## config.mk

```make
export PLATFORM = asap7
export DESIGN_NAME = prbs_pattern_gen
export DESIGN_NICKNAME = d
export VERILOG_FILES = /design/src/rtl/prbs_pattern_gen.sv
export SDC_FILE = /design/constraint.sdc
export NUM_CORES = 1
export LEC_CHECK = 0
export ABC_AREA = 0
export BUFFER_PORTS_ARGS = -buffer_cell BUFx2_ASAP7_75t_R
export CAP_MARGIN = 20
export CORE_MARGIN = 1
export CORE_UTILIZATION = 55
export CORNER = TC
export DETAILED_ROUTE_END_ITERATION = 12
export PLACE_DENSITY = 0.74
export SYNTH_ARGS = -nofsm -noshare
export SYNTH_HDL_FRONTEND = slang
export SYNTH_SLANG_ARGS = --single-unit
```

## constraint.sdc

```tcl
# times in ps, capacitances in fF
create_clock -name clk -period 870 [get_ports clk]
set_input_delay 43.5 -clock clk [delete_from_list [all_inputs] [get_ports clk]]
set_output_delay 43.5 -clock clk [all_outputs]
set_load 2 [all_outputs]
```

## src/rtl/prbs_pattern_gen.sv

```systemverilog
// rtl/prbs_pattern_gen.sv - PRBS15 preamble followed by a repeated 32-bit pattern, byte stream with ready/valid
module prbs_pattern_gen #(
  parameter logic [14:0] SEED = 15'h7FFF
) (
  input  logic        clk,
  input  logic        rst_n,
  input  logic        start,
  input  logic [31:0] pattern,
  input  logic [7:0]  n_repeats,
  input  logic [7:0]  prbs_bytes,
  input  logic        out_ready,
  output logic [7:0]  data_out,
  output logic        data_valid,
  output logic        busy,
  output logic        done
);

  localparam logic [14:0] SEED_EFF = (SEED == 15'd0) ? 15'h0001 : SEED;

  typedef enum logic [1:0] {IDLE, PRBS, PAT, DONE} state_t;

  // Eight steps of x^15+x^14+1; the low byte of the result is the emitted byte, first bit in [7].
  function automatic logic [14:0] adv8(input logic [14:0] s);
    logic [14:0] t;
    t = s;
    for (int i = 0; i < 8; i++) begin
      t = {t[13:0], t[14] ^ t[13]};
    end
    return t;
  endfunction

  function automatic logic [7:0] pat_byte(input logic [31:0] p, input logic [1:0] idx);
    logic [7:0] b;
    case (idx)
      2'd0:    b = p[31:24];
      2'd1:    b = p[23:16];
      2'd2:    b = p[15:8];
      default: b = p[7:0];
    endcase
    return b;
  endfunction

  state_t      state_q;
  logic [14:0] lfsr_q;
  logic [31:0] pat_q;
  logic [7:0]  nrep_q;
  logic [7:0]  nprbs_q;
  logic [7:0]  byte_cnt_q;
  logic [7:0]  word_cnt_q;
  logic [1:0]  idx_q;
  logic [7:0]  data_out_q;
  logic        valid_q;
  logic        busy_q;
  logic        done_q;

  // lfsr_q always holds the state before the byte currently presented.
  logic [14:0] lfsr_d;
  logic [14:0] lfsr_dd;
  assign lfsr_d  = adv8(lfsr_q);
  assign lfsr_dd = adv8(lfsr_d);

  always_ff @(posedge clk) begin
    if (!rst_n) begin
      state_q    <= IDLE;
      lfsr_q     <= SEED_EFF;
      pat_q      <= 32'h0;
      nrep_q     <= 8'h0;
      nprbs_q    <= 8'h0;
      byte_cnt_q <= 8'h0;
      word_cnt_q <= 8'h0;
      idx_q      <= 2'd0;
      data_out_q <= 8'h00;
      valid_q    <= 1'b0;
      busy_q     <= 1'b0;
      done_q     <= 1'b0;
    end else begin
      case (state_q)
        IDLE: begin
          done_q <= 1'b0;
          if (start) begin
            pat_q      <= pattern;
            nrep_q     <= n_repeats;
            nprbs_q    <= prbs_bytes;
            byte_cnt_q <= 8'h0;
            word_cnt_q <= 8'h0;
            idx_q      <= 2'd0;
            if (prbs_bytes != 8'd0) begin
              state_q    <= PRBS;
              data_out_q <= lfsr_d[7:0];
              valid_q    <= 1'b1;
              busy_q     <= 1'b1;
            end else if (n_repeats != 8'd0) begin
              state_q    <= PAT;
              data_out_q <= pattern[31:24];
              valid_q    <= 1'b1;
              busy_q     <= 1'b1;
            end else begin
              state_q <= DONE;
              done_q  <= 1'b1;
            end
          end
        end
        PRBS: begin
          if (out_ready) begin
            lfsr_q <= lfsr_d;
            if (byte_cnt_q == nprbs_q - 8'd1) begin
              if (nrep_q != 8'd0) begin
                state_q    <= PAT;
                idx_q      <= 2'd0;
                data_out_q <= pat_q[31:24];
              end else begin
                state_q    <= DONE;
                data_out_q <= 8'h00;
                valid_q    <= 1'b0;
                busy_q     <= 1'b0;
                done_q     <= 1'b1;
              end
            end else begin
              byte_cnt_q <= byte_cnt_q + 8'd1;
              data_out_q <= lfsr_dd[7:0];
            end
          end
        end
        PAT: begin
          if (out_ready) begin
            if (idx_q == 2'd3) begin
              if (word_cnt_q == nrep_q - 8'd1) begin
                state_q    <= DONE;
                data_out_q <= 8'h00;
                valid_q    <= 1'b0;
                busy_q     <= 1'b0;
                done_q     <= 1'b1;
              end else begin
                word_cnt_q <= word_cnt_q + 8'd1;
                idx_q      <= 2'd0;
                data_out_q <= pat_q[31:24];
              end
            end else begin
              idx_q      <= idx_q + 2'd1;
              data_out_q <= pat_byte(pat_q, idx_q + 2'd1);
            end
          end
        end
        DONE: begin
          done_q  <= 1'b0;
          state_q <= IDLE;
        end
        default: state_q <= IDLE;
      endcase
    end
  end

  assign data_out   = data_out_q;
  assign data_valid = valid_q;
  assign busy       = busy_q;
  assign done       = done_q;

endmodule

```

## asap7_excerpts/config.mk

```make
# Some lines of asap7/config.mk
# The design's config.mk overrides what is set with ?=.
export DONT_USE_CELLS          = *x1p*_ASAP7* *xp*_ASAP7*
export DONT_USE_CELLS          += SDF* ICG*
export IO_PLACER_H             ?= M4
export IO_PLACER_V             ?= M5
export MIN_ROUTING_LAYER       ?= M2
export MIN_CLK_ROUTING_LAYER   ?= M4
export MAX_ROUTING_LAYER       ?= M7
```

## asap7_excerpts/tech.lef

```lef
# Some lines of asap7/lef/asap7_tech_1x_201209.lef
LAYER M1
  TYPE ROUTING ;
  DIRECTION VERTICAL ;
  PITCH 0.036 ;
  WIDTH 0.018 ;
END M1
LAYER M2
  TYPE ROUTING ;
  DIRECTION HORIZONTAL ;
  WIDTH 0.018 ;
  PITCH 0.045 0.036 ;
END M2
LAYER M3
  TYPE ROUTING ;
  DIRECTION VERTICAL ;
  PITCH 0.036 ;
  WIDTH 0.018 ;
END M3
LAYER M4
  TYPE ROUTING ;
  DIRECTION HORIZONTAL ;
  PITCH 0.048 ;
  WIDTH 0.024 ;
END M4
LAYER M5
  TYPE ROUTING ;
  DIRECTION VERTICAL ;
  PITCH 0.048 ;
  WIDTH 0.024 ;
END M5
LAYER M6
  TYPE ROUTING ;
  DIRECTION HORIZONTAL ;
  PITCH 0.064 ;
  WIDTH 0.032 ;
END M6
LAYER M7
  TYPE ROUTING ;
  DIRECTION VERTICAL ;
  PITCH 0.064 ;
  WIDTH 0.032 ;
  TYPE ROUTING ;
  DIRECTION VERTICAL ;
END M7
# Some lines of asap7/lef/asap7sc7p5t_28_R_1x_220121a.lef
SITE asap7sc7p5t
  CLASS CORE ;
  SIZE 0.054 BY 0.270 ;
END asap7sc7p5t
```

## asap7_excerpts/setRC.tcl

```tcl
# Some lines of asap7/setRC.tcl
# kohm/um and fF/um, for estimates until the routed wires are extracted.
set_layer_rc -layer M2 -resistance 4.62311E-02 -capacitance 1.84542E-01
set_layer_rc -layer M3 -resistance 3.63251E-02 -capacitance 1.53955E-01
set_layer_rc -layer M4 -resistance 2.03083E-02 -capacitance 1.89434E-01
set_layer_rc -layer M5 -resistance 1.93005E-02 -capacitance 1.71593E-01
set_layer_rc -layer M6 -resistance 1.18619E-02 -capacitance 1.76146E-01
set_layer_rc -layer M7 -resistance 1.25311E-02 -capacitance 1.47030E-01
set_wire_rc -signal -resistance 3.23151E-02 -capacitance 1.73323E-01
set_wire_rc -clock -resistance 5.13971E-02 -capacitance 1.44549E-01
```

## asap7_excerpts/cells.lib

```liberty
/* Excerpt of the cell library that the flow read, with its values unchanged. It holds, for a
   selection of cell families, the type with the most instances after synthesis of run 1. Some cells
   of the worst setup path after synthesis of run 1 are included. Some of that path's arcs have
   their delay table, with only the index points near the path's slews and loads. Where several
   tables fit an arc's edges, the slowest sets its delay; tables that set no delay on this path are
   left out. All files have the units and conditions of the first. Everything else is left out. */
/* asap7/lib/NLDM/asap7sc7p5t_AO_RVT_TT_nldm_211120.lib.gz */
library (asap7sc7p5t_AO_RVT_TT_nldm_211120) {
  delay_model : table_lookup;
  capacitive_load_unit (1,ff);
  leakage_power_unit : "1pW";
  time_unit : "1ps";
  voltage_unit : "1V";
  nom_temperature : 25;
  nom_voltage : 0.7;
  operating_conditions (PVT_0P7V_25C) {
    process : 1;
    temperature : 25;
    voltage : 0.7;
  }
  lu_table_template (delay_template_7x7_x1) {
    variable_1 : input_net_transition;
    variable_2 : total_output_net_capacitance;
  }
  cell (AO211x2_ASAP7_75t_R) {
    area : 0.23328;
    pin (Y) {
      direction : output;
      function : "(A1 * A2) + (B) + (C)";
      max_capacitance : 92.16;
      timing () {
        related_pin : "C";
        timing_sense : positive_unate;
        timing_type : combinational;
        when : "(A1 * !A2 * !B)";
        cell_rise (delay_template_7x7_x1) {
          index_1 ("20, 40, 80");
          index_2 ("2.88, 5.76");
          values ( \
            "29.9172, 36.2178", \
            "36.096, 42.4712", \
            "45.1207, 51.6193" \
          );
        }
      }
    }
    pin (A1) {
      direction : input;
      capacitance : 0.904652;
      rise_capacitance : 0.889725;
      fall_capacitance : 0.904652;
    }
    pin (A2) {
      direction : input;
      capacitance : 0.85239;
      rise_capacitance : 0.844793;
      fall_capacitance : 0.85239;
    }
    pin (B) {
      direction : input;
      capacitance : 0.820134;
      rise_capacitance : 0.806436;
      fall_capacitance : 0.820134;
    }
    pin (C) {
      direction : input;
      capacitance : 0.859869;
      rise_capacitance : 0.859869;
      fall_capacitance : 0.858046;
    }
  }
  cell (AO21x1_ASAP7_75t_R) {
    area : 0.08748;
    pin (Y) {
      direction : output;
      function : "(A1 * A2) + (B)";
      max_capacitance : 46.08;
      timing () {
        related_pin : "B";
        timing_sense : positive_unate;
        timing_type : combinational;
        when : "(!A1 * A2)";
        cell_rise (delay_template_7x7_x1) {
          index_1 ("10, 20, 40");
          index_2 ("0.72, 1.44");
          values ( \
            "15.5146, 18.6053", \
            "18.483, 21.5831", \
            "22.6296, 25.7789" \
          );
        }
      }
    }
    pin (A1) {
      direction : input;
      capacitance : 0.556025;
      rise_capacitance : 0.556025;
      fall_capacitance : 0.547479;
    }
    pin (A2) {
      direction : input;
      capacitance : 0.57002;
      rise_capacitance : 0.57002;
      fall_capacitance : 0.56961;
    }
    pin (B) {
      direction : input;
      capacitance : 0.570737;
      rise_capacitance : 0.56451;
      fall_capacitance : 0.570737;
    }
  }
  cell (AO221x1_ASAP7_75t_R) {
    area : 0.1458;
    pin (Y) {
      direction : output;
      function : "(A1 * A2) + (B1 * B2) + (C)";
      max_capacitance : 46.08;
      timing () {
        related_pin : "B2";
        timing_sense : positive_unate;
        timing_type : combinational;
        when : "(A1 * !A2 * B1 * !C)";
        cell_rise (delay_template_7x7_x1) {
          index_1 ("5, 10");
          index_2 ("1.44, 2.88");
          values ( \
            "26.6994, 33.1593", \
            "27.7765, 34.2354" \
          );
        }
      }
    }
    pin (A1) {
      direction : input;
      capacitance : 0.47191;
      rise_capacitance : 0.464921;
      fall_capacitance : 0.47191;
    }
    pin (A2) {
      direction : input;
      capacitance : 0.437606;
      rise_capacitance : 0.435392;
      fall_capacitance : 0.437606;
    }
    pin (B1) {
      direction : input;
      capacitance : 0.517836;
      rise_capacitance : 0.517645;
      fall_capacitance : 0.517836;
    }
    pin (B2) {
      direction : input;
      capacitance : 0.484954;
      rise_capacitance : 0.484954;
      fall_capacitance : 0.479405;
    }
    pin (C) {
      direction : input;
      capacitance : 0.481658;
      rise_capacitance : 0.475252;
      fall_capacitance : 0.481658;
    }
  }
}
/* asap7/lib/NLDM/asap7sc7p5t_OA_RVT_TT_nldm_211120.lib.gz */
library (asap7sc7p5t_OA_RVT_TT_nldm_211120) {
  cell (OA211x2_ASAP7_75t_R) {
    area : 0.11664;
    leakage_power () {
      value : 158.446;
    }
    pin (Y) {
      direction : output;
      function : "(A1 * B * C) + (A2 * B * C)";
      max_capacitance : 92.16;
    }
    pin (A1) {
      direction : input;
      capacitance : 0.488092;
      rise_capacitance : 0.483123;
      fall_capacitance : 0.488092;
    }
    pin (A2) {
      direction : input;
      capacitance : 0.516908;
      rise_capacitance : 0.516651;
      fall_capacitance : 0.516908;
    }
    pin (B) {
      direction : input;
      capacitance : 0.393812;
      rise_capacitance : 0.393812;
      fall_capacitance : 0.387549;
    }
    pin (C) {
      direction : input;
      capacitance : 0.404454;
      rise_capacitance : 0.404454;
      fall_capacitance : 0.395856;
    }
  }
}
/* asap7/lib/NLDM/asap7sc7p5t_SEQ_RVT_TT_nldm_220123.lib */
library (asap7sc7p5t_SEQ_RVT_TT_nldm_220123) {
  lu_table_template (delay_template_7x7) {
    variable_1 : input_net_transition;
    variable_2 : total_output_net_capacitance;
  }
  cell (DFFHQNx1_ASAP7_75t_R) {
    area : 0.2916;
    leakage_power () {
      value : 229.737;
    }
    pin (QN) {
      direction : output;
      function : "IQN";
      max_capacitance : 46.08;
      timing () {
        related_pin : "CLK";
        timing_sense : non_unate;
        timing_type : rising_edge;
        cell_rise (delay_template_7x7) {
          index_1 ("5, 10, 20");
          index_2 ("2.88, 5.76, 11.52");
          values ( \
            "59.6949, 73.0025, 96.6372", \
            "61.4278, 74.7336, 98.3684", \
            "64.6866, 77.9935, 101.628" \
          );
        }
      }
    }
    pin (CLK) {
      direction : input;
      capacitance : 0.474736;
      rise_capacitance : 0.474467;
      fall_capacitance : 0.474736;
    }
    pin (D) {
      direction : input;
      capacitance : 0.558822;
      rise_capacitance : 0.558822;
      fall_capacitance : 0.555706;
    }
    ff (IQN,IQNN) {
      clocked_on : "CLK";
      next_state : "!D";
    }
  }
}
/* asap7/lib/NLDM/asap7sc7p5t_SIMPLE_RVT_TT_nldm_211120.lib.gz */
library (asap7sc7p5t_SIMPLE_RVT_TT_nldm_211120) {
  lu_table_template (delay_template_7x7_x1) {
    variable_1 : input_net_transition;
    variable_2 : total_output_net_capacitance;
  }
  cell (AND5x1_ASAP7_75t_R) {
    area : 0.11664;
    pin (Y) {
      direction : output;
      function : "(A * B * C * D * E)";
      max_capacitance : 368.64;
      timing () {
        related_pin : "A";
        timing_sense : positive_unate;
        timing_type : combinational;
        cell_rise (delay_template_7x7_x1) {
          index_1 ("40, 80");
          index_2 ("5.76, 11.52");
          values ( \
            "63.8205, 87.3879", \
            "71.99, 95.6801" \
          );
        }
      }
    }
    pin (A) {
      direction : input;
      capacitance : 0.515454;
      rise_capacitance : 0.513543;
      fall_capacitance : 0.515454;
    }
    pin (B) {
      direction : input;
      capacitance : 0.467662;
      rise_capacitance : 0.467662;
      fall_capacitance : 0.45698;
    }
    pin (C) {
      direction : input;
      capacitance : 0.466734;
      rise_capacitance : 0.466734;
      fall_capacitance : 0.454886;
    }
    pin (D) {
      direction : input;
      capacitance : 0.468173;
      rise_capacitance : 0.468173;
      fall_capacitance : 0.455267;
    }
    pin (E) {
      direction : input;
      capacitance : 0.505024;
      rise_capacitance : 0.505024;
      fall_capacitance : 0.491115;
    }
  }
  cell (NAND2x1_ASAP7_75t_R) {
    area : 0.08748;
    leakage_power () {
      value : 91.2355;
    }
    pin (Y) {
      direction : output;
      function : "(!A) + (!B)";
      max_capacitance : 46.08;
    }
    pin (A) {
      direction : input;
      capacitance : 0.990183;
      rise_capacitance : 0.990183;
      fall_capacitance : 0.953971;
    }
    pin (B) {
      direction : input;
      capacitance : 0.990331;
      rise_capacitance : 0.988843;
      fall_capacitance : 0.990331;
    }
  }
  cell (OR2x2_ASAP7_75t_R) {
    area : 0.08748;
    pin (Y) {
      direction : output;
      function : "(A) + (B)";
      max_capacitance : 92.16;
      timing () {
        related_pin : "A";
        timing_sense : positive_unate;
        timing_type : combinational;
        cell_rise (delay_template_7x7_x1) {
          index_1 ("20, 40");
          index_2 ("1.44, 2.88");
          values ( \
            "23.8738, 27.2537", \
            "29.8404, 33.2585" \
          );
        }
      }
    }
    pin (A) {
      direction : input;
      capacitance : 0.506717;
      rise_capacitance : 0.495458;
      fall_capacitance : 0.506717;
    }
    pin (B) {
      direction : input;
      capacitance : 0.520764;
      rise_capacitance : 0.520764;
      fall_capacitance : 0.519559;
    }
  }
}
```

== Cells and area after synthesis of run 1, for the excerpt's cell types ==
Cells by type
  DFFHQNx1: number 93, area 27.119 um2
  NAND2x1: number 77, area 6.736 um2
  OA211x2: number 66, area 7.698 um2
  AO21x1: number 40, area 3.499 um2
  OR2x2: number 23, area 2.012 um2
  AO221x1: number 11, area 1.604 um2
  AND5x1: number 2, area 0.233 um2
  AO211x2: number 1, area 0.233 um2
  types not in the excerpt (31): number 298, area 29.947 um2
  total: number 611, area 79.082 um2

== Slew, load and delay along the worst setup path after synthesis of run 1 ==
No wires, ideal clock.
Launch
  path kind: reg2reg
  launch clock arrival: 0.0 ps
Arc by arc
  DFFHQNx1: pins CLK->QN, transitions rise->rise, input transition 0.0 ps, load capacitance 4.83 fF, cell delay 67.0 ps, arrival at the output 67.0 ps
  AND5x1: pins A->Y, transitions rise->rise, input transition 53.1 ps, load capacitance 2.47 fF, cell delay 53.0 ps, arrival at the output 120.0 ps
  OR2x2: pins A->Y, transitions rise->rise, input transition 32.0 ps, load capacitance 0.48 fF, cell delay 25.2 ps, arrival at the output 145.2 ps
  AO221x1: pins B2->Y, transitions rise->rise, input transition 7.8 ps, load capacitance 1.82 fF, cell delay 29.0 ps, arrival at the output 174.2 ps
  AO211x2: pins C->Y, transitions rise->rise, input transition 22.8 ps, load capacitance 4.32 fF, cell delay 33.9 ps, arrival at the output 208.1 ps
  AND4x1: pins C->Y, transitions rise->rise, input transition 25.4 ps, load capacitance 3.92 fF, cell delay 48.5 ps, arrival at the output 256.6 ps
  AND5x1: pins D->Y, transitions rise->rise, input transition 41.7 ps, load capacitance 0.56 fF, cell delay 45.1 ps, arrival at the output 301.7 ps
  AO21x1: pins B->Y, transitions rise->rise, input transition 15.6 ps, load capacitance 0.56 fF, cell delay 16.5 ps, arrival at the output 318.2 ps
End of the path
  arrival time: 318.2 ps
  data required time: 850.5 ps
  path slack: 532.3 ps

==> results.md, run 1 <==
Detailed routing:
- The wire length on M4 is 139 um.
- The detailed-route via count is 5617.
- The number of DRC violations after detailed-routing iteration 0 is 158.
- The total routed wire length on the M2 layer is 620 um.
- The first detailed-routing pass took 4 iterations.
- The remaining antenna violation count after routing is 0.
- The routed length per placed instance is 2.05 um.
- Using the TritonRoute via totals, the vias-per-cell ratio works out to 7.55.
- Detailed routing placed a total of 712 um of wire on M3.
- The routed wire length is 1520 um.
- The final routed DRC violation total is 0.

Global route:
- For this run the aggregate overflow at the end of global routing stands at 0.
- The wire length of the first global-routing pass is 2500 um.
- Global routing consumed, over all layers together, 9.85% of the routing resources.
- The via count of the first global-routing pass is 5169.
- Entering global routing, the biggest net connects 88 pins.

STA:
- The worst path needs 442 ps of the cycle, external delays included.
- At the pin with the least slew margin, the transition time is 263 ps.
- Setup repair after global routing left no endpoint under its margin.
- The final period utilization is 50.8%.
- The worst pin sits at a relative slew slack of 17.8%.
- The post-route setup TNS is 0 ps.
- The final number of setup-violating endpoints is 0.
- Based on the critical path, the design can be clocked at up to 2260 MHz.
- The max-slew violation total from the final report is 0.
- The worst clock skew on the final layout is 4.34 ps.
- The number of hold-slack violations in the final timing report was 0.

Synthesis:
- Ranked by total cell area, the synthesized netlist is headed by DFFHQNx1_ASAP7_75t_R (34%), OA211x2_ASAP7_75t_R (9.7%), NAND2x1_ASAP7_75t_R (8.5%).
- For this run, the number of Yosys warnings is 1.
- Averaged over all synthesized cells, the footprint is 0.129 sq um.
- Summing the areas of all xor and xnor instances in the mapped netlist gives 7.56% of the synthesized area.
- Summing the areas of all compound-gate instances in the mapped netlist gives 27.6% of the synthesized area.
- The post-synthesis register bit count is 93.
- Sequential cells were found to cover 34.3% of the synthesized design area.
- In this run the biggest area consumer among cell types represents 34.3% of the synthesized area.
- The netlist area before placement is 79.1 sq um.
- Counting every net in the synthesized netlist gives 663.
- Summing the areas of all and, or, nand and nor instances in the mapped netlist gives 24.6% of the synthesized area.
- The biggest area contributor in the post-synthesis netlist is DFFHQNx1_ASAP7_75t_R.
- The dominant combinational cell family by area after synthesis is compound AO/OA/AOI/OAI gates.
- The distinct cell type count of the synthesized netlist is 39.
- The instance count of the mapped netlist is 611.
- Of the total synthesized cell area, the portion taken by full adders, half adders and majority gates is 0%.

Placement:
- Detailed placement ended at an HPWL of 1120 um.
- The total of buffers placed on input and output ports is 62.
- After detailed placement, the design holds a cell count of 726.
- The instance area at placement is 83.5 sq um.
- The congestion estimate from routability-driven global placement came to 0.572.

Power and ir drop:
- The largest voltage drop on the vdd net is 0.00162 V.
- In this run the static leakage power is 73.3 nW.
- The cell area power density is 5900 nW/um^2.

Die:
- 63 I/O pins were placed.
- The number of placement rows is 44.
- The die is 14.0 um wide.
- The initial cell density of the core is 55.8%.
- The die area is 196 sq um.
- The floorplan step defined a core boundary enclosing 142 sq um.
- Measured along the y axis, the die boundary spans 14.0 um.

Critical path:
- Of all nets on the critical path, the largest fanout is 52.
- STA puts the critical path data required time at 924 ps.
- STA classifies the critical path endpoint as a flop.
- Data on the critical path arrives at its endpoint at 496 ps.
- The setup path with the least slack is of type reg -> reg.
- The sort of element at the start of the critical path is a flop.

Clock network:
- The CTS tree is built.
- CTS placed an instance of BUFx4_ASAP7_75t_R at the clock tree root.
- After clock tree synthesis, the flow added hold-fix buffers numbering 0.
- CTS built an H-tree with a depth of 3.
- The clock reaches the later pin of the worst-skew pair after 67 ps.
- Gates resized during post-CTS repair numbered 0.
- After clock tree synthesis, the clock-pin slew on the worst setup and hold paths is 28 ps.
- The tree built by TritonCTS fans out to 93 sinks.
- The number of clock buffers inserted by TritonCTS is 9.
- In this run the post-CTS setup repair buffer count came out at 0.
- The maximum root-to-sink buffer count is 2.

Flow run:
- The max capacitance violation total is 0.

Min path:
- The class of the tightest hold or removal check is in -> reg.

Finish:
- The utilization of the core after routing is 60.6%.
- The summed area of non-filler cells in the final layout is 85.9 sq um.
- The finished layout holds 744 standard cells, fillers aside.
- Relative to the synthesized area, the layout overhead comes to 8.61%.
- The net total in the final layout is 704.
- The fraction of layout cells with a size suffix above 1 is 39.3%.
- The top cell types in the final layout, fill and taps aside, are DFFHQNx1_ASAP7_75t_R (93), NAND2x1_ASAP7_75t_R (77), OA211x2_ASAP7_75t_R (66), BUFx2_ASAP7_75t_R (65), INVx1_ASAP7_75t_R (43).
- The most common cell after layout, fill and taps aside is DFFHQNx1_ASAP7_75t_R.
- 0 antenna diodes ended up in the layout.

Run status:
- The flow ran to the end, and the final reports show no timing, DRC or antenna violations.
## state kept, by name, summed over array words and instances, names as in the netlist
signal,flops
byte_cnt_q,8
nprbs_q,8
lfsr_q,15
data_out,8
pat_q,32
nrep_q,8
done,1
busy,1
word_cnt_q,8
state_q,2
idx_q,2
## worst paths after layout
kind | from | to | slack, ps | depth (start not counted)
hold reg to reg | word_cnt_q[5] | word_cnt_q[5] | 66 | 1
setup reg to reg | state_q[1] | pat_q[13] | 428 | 5
setup / recovery | state_q[1] | pat_q[13] | 428 | 5
hold / removal | pattern[18] | pat_q[18] | 5 | 2
## cell families (layout without fill, tap and decap cells)
kind of cell	after synthesis	count (layout)
AOI/OAI and AO/OA	191	191
xor gates and xnor gates	37	37
buffers and inverters	80	125
DFF	93	93
and+or+nand+nor	210	210
## Yosys cell counts, drive strengths merged
| cell | count |
|---|---|
| AND4 | 4 |
| AO21 | 40 |
| OAI22 | 1 |
| INV | 43 |
| OR2 | 23 |
| BUF | 37 |
| AND5 | 4 |
| AOI221 | 1 |
| XOR2 | 17 |
| OA21 | 26 |
| OA211 | 66 |
| DFFHQN | 93 |
| AOI22 | 1 |
| OA31 | 1 |
| OR3 | 24 |
| AND3 | 33 |
| AO22 | 5 |
| AO221 | 11 |
| OR4 | 6 |
| AO31 | 1 |
| AO32 | 5 |
| AOI211 | 4 |
| NAND2 | 77 |
| AND2 | 20 |
| NOR2 | 13 |
| OR5 | 3 |
| AOI21 | 5 |
| OAI21 | 23 |
| XNOR2 | 20 |
| AO211 | 1 |
| NAND3 | 3 |
## worst max-delay path, stage by stage, from the launching register on
cell and delay [ps]:
DFFHQNx1_ASAP7_75t_R 77, INVx1_ASAP7_75t_R 49, OR3x1_ASAP7_75t_R 127, BUFx3_ASAP7_75t_R 102
OR2x2_ASAP7_75t_R 42, OA211x2_ASAP7_75t_R 26
## cell type report
type | instances | area (sq um)
Sequential cell | 93 | 27.1
Clock buffer | 12 | 1.91
Multi-Input combinational cell | 438 | 47.2
Timing Repair Buffer | 67 | 4.91
Inverter | 43 | 1.88
Clock inverter | 3 | 0.262
Fill cell | 760 | 55.9
Tap cell | 88 | 2.57
## metrics by stage
step                power (mW)  setup WS (ps)  hold slack, ps
floorplan                0.396            532            53.5
global placement         0.418            440            63.9
detailed placement       0.421            431            65.5
CTS                      0.507            428            2.38
global route             0.524            416           0.122
finish                   0.507            428            4.70
## layer usage
metal	GRT usage, %	share of wire [%]	vias up
M4	2.14	9.1	50
M3	18.4	47	316
M7	0	0	-
M1	-	-	2238
M5	3.31	3.2	0
M6	0	0	0
M2	24.3	41	3013
## power breakdown
| part | internal (mW) | switching [mW] | total [mW] |
|---|---|---|---|
| Sequential | 0.170 | 0.0253 | 0.196 |
| Clock | 0.0454 | 0.0446 | 0.0900 |
| Combinational | 0.114 | 0.107 | 0.221 |
No activity file was read; power rests on OpenSTA's default activity.
==> inputs of run 2 (changes only) <==
Settings changed: CORE_UTILIZATION 55 to 54, PLACE_DENSITY 0.74 to 0.76.
Clock period 870 ps to 400 ps, I/O delays scaled along.
==> run 2 against run 1 <==
Net effect:
- die area grew 1.6%
- total power grew 120%
- via count up 6.3%
- clock skew rose by 0.51 ps
- sequential power rose by 120%
- clock-buffer cell count unchanged
- global-route usage up 0.066 points
- cell area grew 6.0%
==> results.md, run 2 (same netlist as run 1, synthesis figures left out) <==
STA:
- Clock skew on the completed layout was measured at 4.85 ps.
- The maximum clock rate is 2800 MHz.
- Final hold analysis gives a worst-case slack of 6.91 ps.
- Setup repair after global routing left no endpoint under its margin.
- The relative slew slack is 57.2%.
- At the pin with the least slew margin, the transition time is 137 ps.
- The final period utilization is 89.1%.
- The time the worst path needs with I/O delays and setup is 357 ps.
- Setup violations remaining at the end of the flow were counted as 0.
- The number of hold-slack violations in the final timing report is 0.
- The max-slew violation total from the final report was 0.
- Summed over all failing endpoints, the final setup total negative slack is 0 ps.

Detailed routing:
- In this run, the number of DRC markers left after iteration 0 of detailed routing was 111.
- The detail route stage leaves a number of antenna-violating nets equal to 0.
- The detailed-route via count is 5972.
- After detailed routing, the number of vias per cell comes to 7.31.
- The final routed DRC violation total is 0.
- The detailed-routing iteration count for the pre-antenna-repair pass is 4.
- The routed wire length is 1590 um.
- Dividing the detail-routed wire length by the instance count gives 1.95 um.

Critical path:
- The startpoint of the most critical setup path is nprbs_q[0].
- The worst-path maximum fanout is 9.
- The delay of the slowest cell on the worst path is 77 ps.
- The worst setup path is of the reg -> reg kind.
- The critical path data required time is 454 ps.
- The signal on the critical path passes through AND5x1, OR2x2, AO221x1, AO211x2, AND4x1, AND5x1, AO21x1.
- The sort of element at the start of the critical path is a flop.
- Data on the critical path arrives at its endpoint at 410 ps.
- By instance count, the cell type seen most on the critical path is AND5x1_ASAP7_75t_R.
- The launch instance of the worst register-to-register path is nprbs_q[0].
- On the critical path, the stage with the largest delay is an instance of DFFHQNx1_ASAP7_75t_R.
- STA classifies the critical path endpoint as a flop.

Power and ir drop:
- In this run the power density over the cells is 12000 nW/um^2.
- The standby leakage power is 78.5 nW.
- The largest voltage drop on the vdd net is 0.00285 V.

Min path:
- The tightest min-delay check is of the in -> reg type.
- The source of the worst hold timing path is pattern[13].

Placement:
- The total of buffers placed on input and output ports is 62.
- The half-perimeter wire length of the detailed placement result is 1140 um.
- The last weighted congestion value of the routability-driven placer is 0.572.

Finish:
- The register with the most flip-flops in the final layout is pat_q.
- The fraction of layout cells with a size suffix above 1 is 45.4%.
- In the layout the commonest cells are BUFx2_ASAP7_75t_R (128), DFFHQNx1_ASAP7_75t_R (93), NAND2x1_ASAP7_75t_R (77), OA211x2_ASAP7_75t_R (66), INVx1_ASAP7_75t_R (43).
- After filler insertion, the fill cell instance count of the layout stands at 733.
- The flip-flop count of the largest register after layout is 32.
- The final antenna diode count is 0.
- In the final layout, the registers with the most flip-flops are pat_q (32), lfsr_q (15).
- In the final layout, the multi-input gates occupy 47.2 sq um.
- Leaving out fill and tap cells, the most frequent cell in the layout is BUFx2_ASAP7_75t_R.
- In the final layout, flip-flops and latches occupy 27.1 sq um.
- The net total in the final layout is 777.
- The area overhead of the layout relative to synthesis is 15.1%.

Die:
- Row generation in the floorplan step produced 44 rows.
- The die area is 199 sq um.
- After floorplanning, the core was sized to cover 143 sq um.
- The die height is 14.1 um.
- The initial cell density of the core is 55.3%.
- The die is 14.1 um wide.
- In this run the count of I/O pins placed on the die edge is 63.

Global route:
- The via count of the first global-routing pass came to 5513.
- The first global-routing pass estimated 2550 um of wire.
- The aggregate global-route resource usage is 9.92%.
- After global routing the overflow that remains totals 0.
- The pin count of the biggest net entering global routing is 50.

Clock network:
- The clock tree root buffer cell is BUFx4_ASAP7_75t_R.
- TritonCTS built the clock tree.
- Buffers added to address setup during post-CTS repair amount to 0.
- The number of gates given a new drive strength after cts is 0.
- The H-tree depth is 3.
- The number of clock sinks is 93.
- Clock latency on the worst-skew pair, taken at its later pin, is 68 ps.
- The maximum root-to-sink buffer count is 2.
- Clock-pin slew was measured on the worst setup and hold paths at 28 ps.
- In this run, post-CTS hold repair placed 64 buffers.
- The number of clock buffers inserted by TritonCTS is 9.

Flow run:
- Across the run, the number of max-cap violations was 0.

Run status:
- The run finished with clean final reports.
==> run 2: cell count changes in the layout (fill, tap and decap cells not counted), sizes merged <==
cell	change
BUF	+73
==> run 2: area by class of cell <==
type | count | area share [%]
Multi-Input combinational cell | 438 | 51.9
Sequential cell | 93 | 29.8
Timing Repair Buffer | 140 | 11.5
Tap cell | 88 | 2.82
Inverter | 43 | 2.07
Clock buffer | 12 | 1.59
Clock inverter | 3 | 0.352
==> run 2: path summary, 6_finish.rpt <==
check                                      to  slack, ps  cells past startpoint
worst max register to register  byte_cnt_q[5]         43                      7
worst min register to register  word_cnt_q[5]         66                      1
worst min-delay path                pat_q[13]          7                      3
worst max-delay path            byte_cnt_q[5]         43                      7
==> run 2: metal layers <==
| layer | wire (um) | track usage (%) |
|---|---|---|
| M2 | 615 | 22.5 |
| M3 | 791 | 20.0 |
| M4 | 136 | 2.29 |
| M5 | 47 | 3.36 |
| M6 | 0 | 0 |
| M7 | 0 | 0 |
==> run 2: through the flow <==
stage	utilization, %	instances	cell area (sq um)	setup slack (ps)	total power [mW]
floorplan	-	611	79.1	62.3	0.860
global placement	59.0	736	84.4	51.1	0.918
detailed placement	59.0	736	84.4	46.8	0.923
CTS	63.5	815	90.9	45.7	1.09
global route	63.6	817	91.0	32.2	1.13
finish	63.6	817	91.0	43.5	1.09
==> run 2: critical path, delay by kind of cell (launching register included) <==
kind / cells / cell delay (ps)
AOI/OAI and AO/OA: 3 / 83
DFF: 1 / 77
and+or+nand+nor: 4 / 183
==> run 2: power by group <==
group	leakage [nW]	switching (mW)	total, mW	internal (mW)
clock network	2.23	0.0979	0.169	0.0711
logic	55.6	0.241	0.502	0.261
registers	20.7	0.0529	0.424	0.371
==> inputs of run 3 (changes only) <==
Settings changed: CORE_UTILIZATION 54 to 60, PLACE_DENSITY 0.76 to 0.8.
Clock period 400 ps to 330 ps, I/O delays scaled along.
==> run 3 against run 2 <==
Net effect:
- the run now ends with setup timing unresolved
- cell count is 6.4% higher
- sequential power is 20% higher
- total power is 32% higher
- critical path depth is 1 higher
- clock skew is 0.67 ps higher
- cell area is 6.4% higher
- hold slack worse by 2.4 ps
- routed wire length is 4.2% higher
- first-iteration DRC count is 120% higher
- largest power group unchanged
- highest routed layer unchanged
==> results.md, run 3 (same netlist as run 1, synthesis figures left out) <==
Placement:
- The wire-length estimate of the detail-placed layout is 1130 um.
- The post-placement setup slack is -5.23 ps.
- The last weighted congestion value of the routability-driven placer is 0.590.
- The total of buffers placed on input and output ports is 62.
- Once placement completed, the tool counted placed cells totaling 766.

Clock network:
- The clock tree root buffer cell is BUFx4_ASAP7_75t_R.
- The maximum root-to-sink buffer count is 2.
- The clock-pin slew reported for the worst setup and hold paths after clock tree synthesis is 30 ps.
- The number of clock sinks is 93.
- The CTS tree is built.
- The H-tree generated during clock tree synthesis spans 3 levels.
- Clock latency on the worst-skew pair, taken at its later pin, is 67 ps.
- The number of clock buffers inserted by TritonCTS is 9.

Critical path:
- The type of element capturing the critical path is a flop.
- The worst register-to-register path begins at nprbs_q[1].
- The critical path data required time is 386 ps.
- STA classifies the critical path startpoint as a flop.
- The setup check on the worst reg-to-reg path leaves a slack of -8 ps.
- The worst register-to-register path ends at byte_cnt_q[5].
- The capture point of the worst path is byte_cnt_q[5].
- The type of the worst setup path is reg -> reg.
- The depth of the most critical reg-to-reg path is 8.
- The arrival time of data at the critical path endpoint is 394 ps.
- Along the worst path, the maximum fanout reaches 7.
- In this run the worst setup path begins at nprbs_q[1].

Flow run:
- The max capacitance violation total is 0.

Power and ir drop:
- Summing internal, switching and leakage power gives 1.44 mW.
- For this design the total switching power over the nets is 0.494 mW.
- VDD sags by at most 0.00579 V.
- The share of total power dissipated in combinational logic is 47.2%.
- The clock power share is 17.6%.
- For this design the ratio of total power to cell area is 14900 nW/um^2.
- The internal portion of the total power is 0.948 mW.
- The switching part of the total is 34.3%.
- The sequential power share is 35.2%.
- The analysis attributes to cell leakage a power of 87.7 nW.

Die:
- The number of placement rows is 42.
- In this run the horizontal extent of the chip is 13.5 um.
- The count of pins on the block boundary is 63.
- The initial utilization of the core area, before any placement, comes to 60.9%.
- The total area inside the core boundary comes to 130 sq um.
- The die covers 182 sq um.
- The die is 13.5 um tall.

Finish:
- More flip-flops sit in one register than any other, and that register is pat_q.
- Cells with a size suffix above 1 make up 49.7% of the layout.
- Once layout is complete, the utilization of the core stands at 74.6%.
- In the final design database the tool counted 832 nets.
- The multi-input combinational cells in the finished layout cover a total of 47.9 sq um.
- Leaving out fill and tap cells, the most frequent cell in the layout is BUFx2_ASAP7_75t_R.
- The area overhead of the layout relative to synthesis is 22.4%.
- The sequential standard cell area is 27.1 sq um.
- The filler cells instantiated in the layout total 615.
- The flip-flop count of the largest register after layout is 32.
- The largest registers in the layout are pat_q (32), lfsr_q (15).
- The non-filler instance count after layout is 869.
- The repair_antennas step left the layout with diodes totalling 0.
- In the layout the commonest cells are BUFx2_ASAP7_75t_R (138), DFFHQNx1_ASAP7_75t_R (93), NAND2x1_ASAP7_75t_R (77), OA211x2_ASAP7_75t_R (66), BUFx3_ASAP7_75t_R (53).

STA:
- The maximum clock rate is 2960 MHz.
- The post-route setup TNS is -53.2 ps.
- The max-slew violation total from the final report is 0.
- The worst clock skew on the final layout is 5.52 ps.
- The final worst setup slack is -8.29 ps.
- Setup repair after global routing could not meet its margin everywhere.
- The number of hold-slack violations in the final timing report is 0.
- The relative slew slack is 58.7%.
- The time the worst path needs with I/O delays and setup is 338 ps.
- Setup violations remaining at the end of the flow were counted as 11.
- The slew of the pin with the lowest slew margin is 132 ps.
- Dividing the final minimum period by the clock period gives 103%.

Detailed routing:
- Once detail routing completed, the nets flagged for antenna violations numbered 0.
- The detailed-route via count is 6250.
- For this block, the initial DRC count from the detailed router was 244.
- The detailed-routing iteration count for the pre-antenna-repair pass is 4.
- In the routed layout, each cell is associated on average with a via count of 7.19.
- The final routed DRC violation total is 0.
- The routed wire length is 1660 um.
- After detailed routing, the average wire length per cell comes to 1.91 um.

Global route:
- The via count of the first global-routing pass is 5677.
- The first global-routing pass estimated 2640 um of wire.
- After global routing the overflow that remains totals 0.
- Global routing consumed, over all layers together, 11.2% of the routing resources.
- The pin count of the biggest net entering global routing is 49.

Run status:
- The run finished, with violations left.
- The checks that failed: setup timing.

Min path:
- The worst hold path belongs to the class in -> reg.
run 3: cell count changes in the layout (fill, tap and decap cells not counted), moves of 2 or more:
| cell | delta |
|---|---|
| INVx5_ASAP7_75t_R | -2 |
| BUFx24_ASAP7_75t_R | +2 |
| BUFx6f_ASAP7_75t_R | +2 |
| BUFx3_ASAP7_75t_R | +42 |
| BUFx2_ASAP7_75t_R | +10 |
run 3: worst max-delay path: stages (launching register included):
cell                  delay, ps
DFFHQNx1_ASAP7_75t_R         65
BUFx3_ASAP7_75t_R            29
XOR2x2_ASAP7_75t_R           36
OR3x1_ASAP7_75t_R            17
AO221x1_ASAP7_75t_R          34
AO211x2_ASAP7_75t_R          38
AND4x2_ASAP7_75t_R           49
AND5x1_ASAP7_75t_R           41
AO21x1_ASAP7_75t_R           17
run 3: layout make-up:
class                      instances  area share, %
inverter                          43           1.94
tap                               84           2.53
multi-input combinational        440           49.5
clock inverter                     2          0.196
clock buffer                      14           2.26
timing repair buffer             193           15.6
sequential                        93           28.0
run 3: metrics by stage:
stage               hold WS, ps  cell area [sq um]
floorplan                  26.5               79.1
global placement           52.1               87.4
global route             0.0174               96.8
CTS                       0.494               95.2
finish                     4.48               96.8
detailed placement         52.4               87.4
run 3: worst min-delay path by stage:
stage / start / endpoint / cells after the start
floorplan: rst_n / busy / 2
global placement: pattern[6] / pat_q[6] / 2
detailed placement: pattern[9] / pat_q[9] / 2
CTS: pattern[5] / pat_q[5] / 3
global route: pattern[26] / pat_q[26] / 3
finish: pattern[28] / pat_q[28] / 3
run 3: power groups by stage:
stage	combinational, mW	clock, mW	sequential, mW
final	0.681	0.254	0.507
after global routing	0.711	0.263	0.512
after CTS	0.656	0.253	0.508
after detailed placement	0.636	0	0.522
after global placement	0.630	0	0.520
after floorplan	0.527	0	0.517
run 3: per-layer routing:
metal	wire [um]	GRT usage, %
M2	630	26.0
M3	818	22.6
M4	163	2.72
M5	45	3.28
M6	0	0
M7	0	0
run 3: what timing repair did:
item | in CTS | in global routing
gates resized for setup | 2 | 2
setup buffers | 3 | 7
pin swaps | 9 | 16
setup endpoints to repair | 10 | 22
gates cloned | 0 | 2
hold buffers | 67 | 8
hold endpoints to repair | 34 | 8
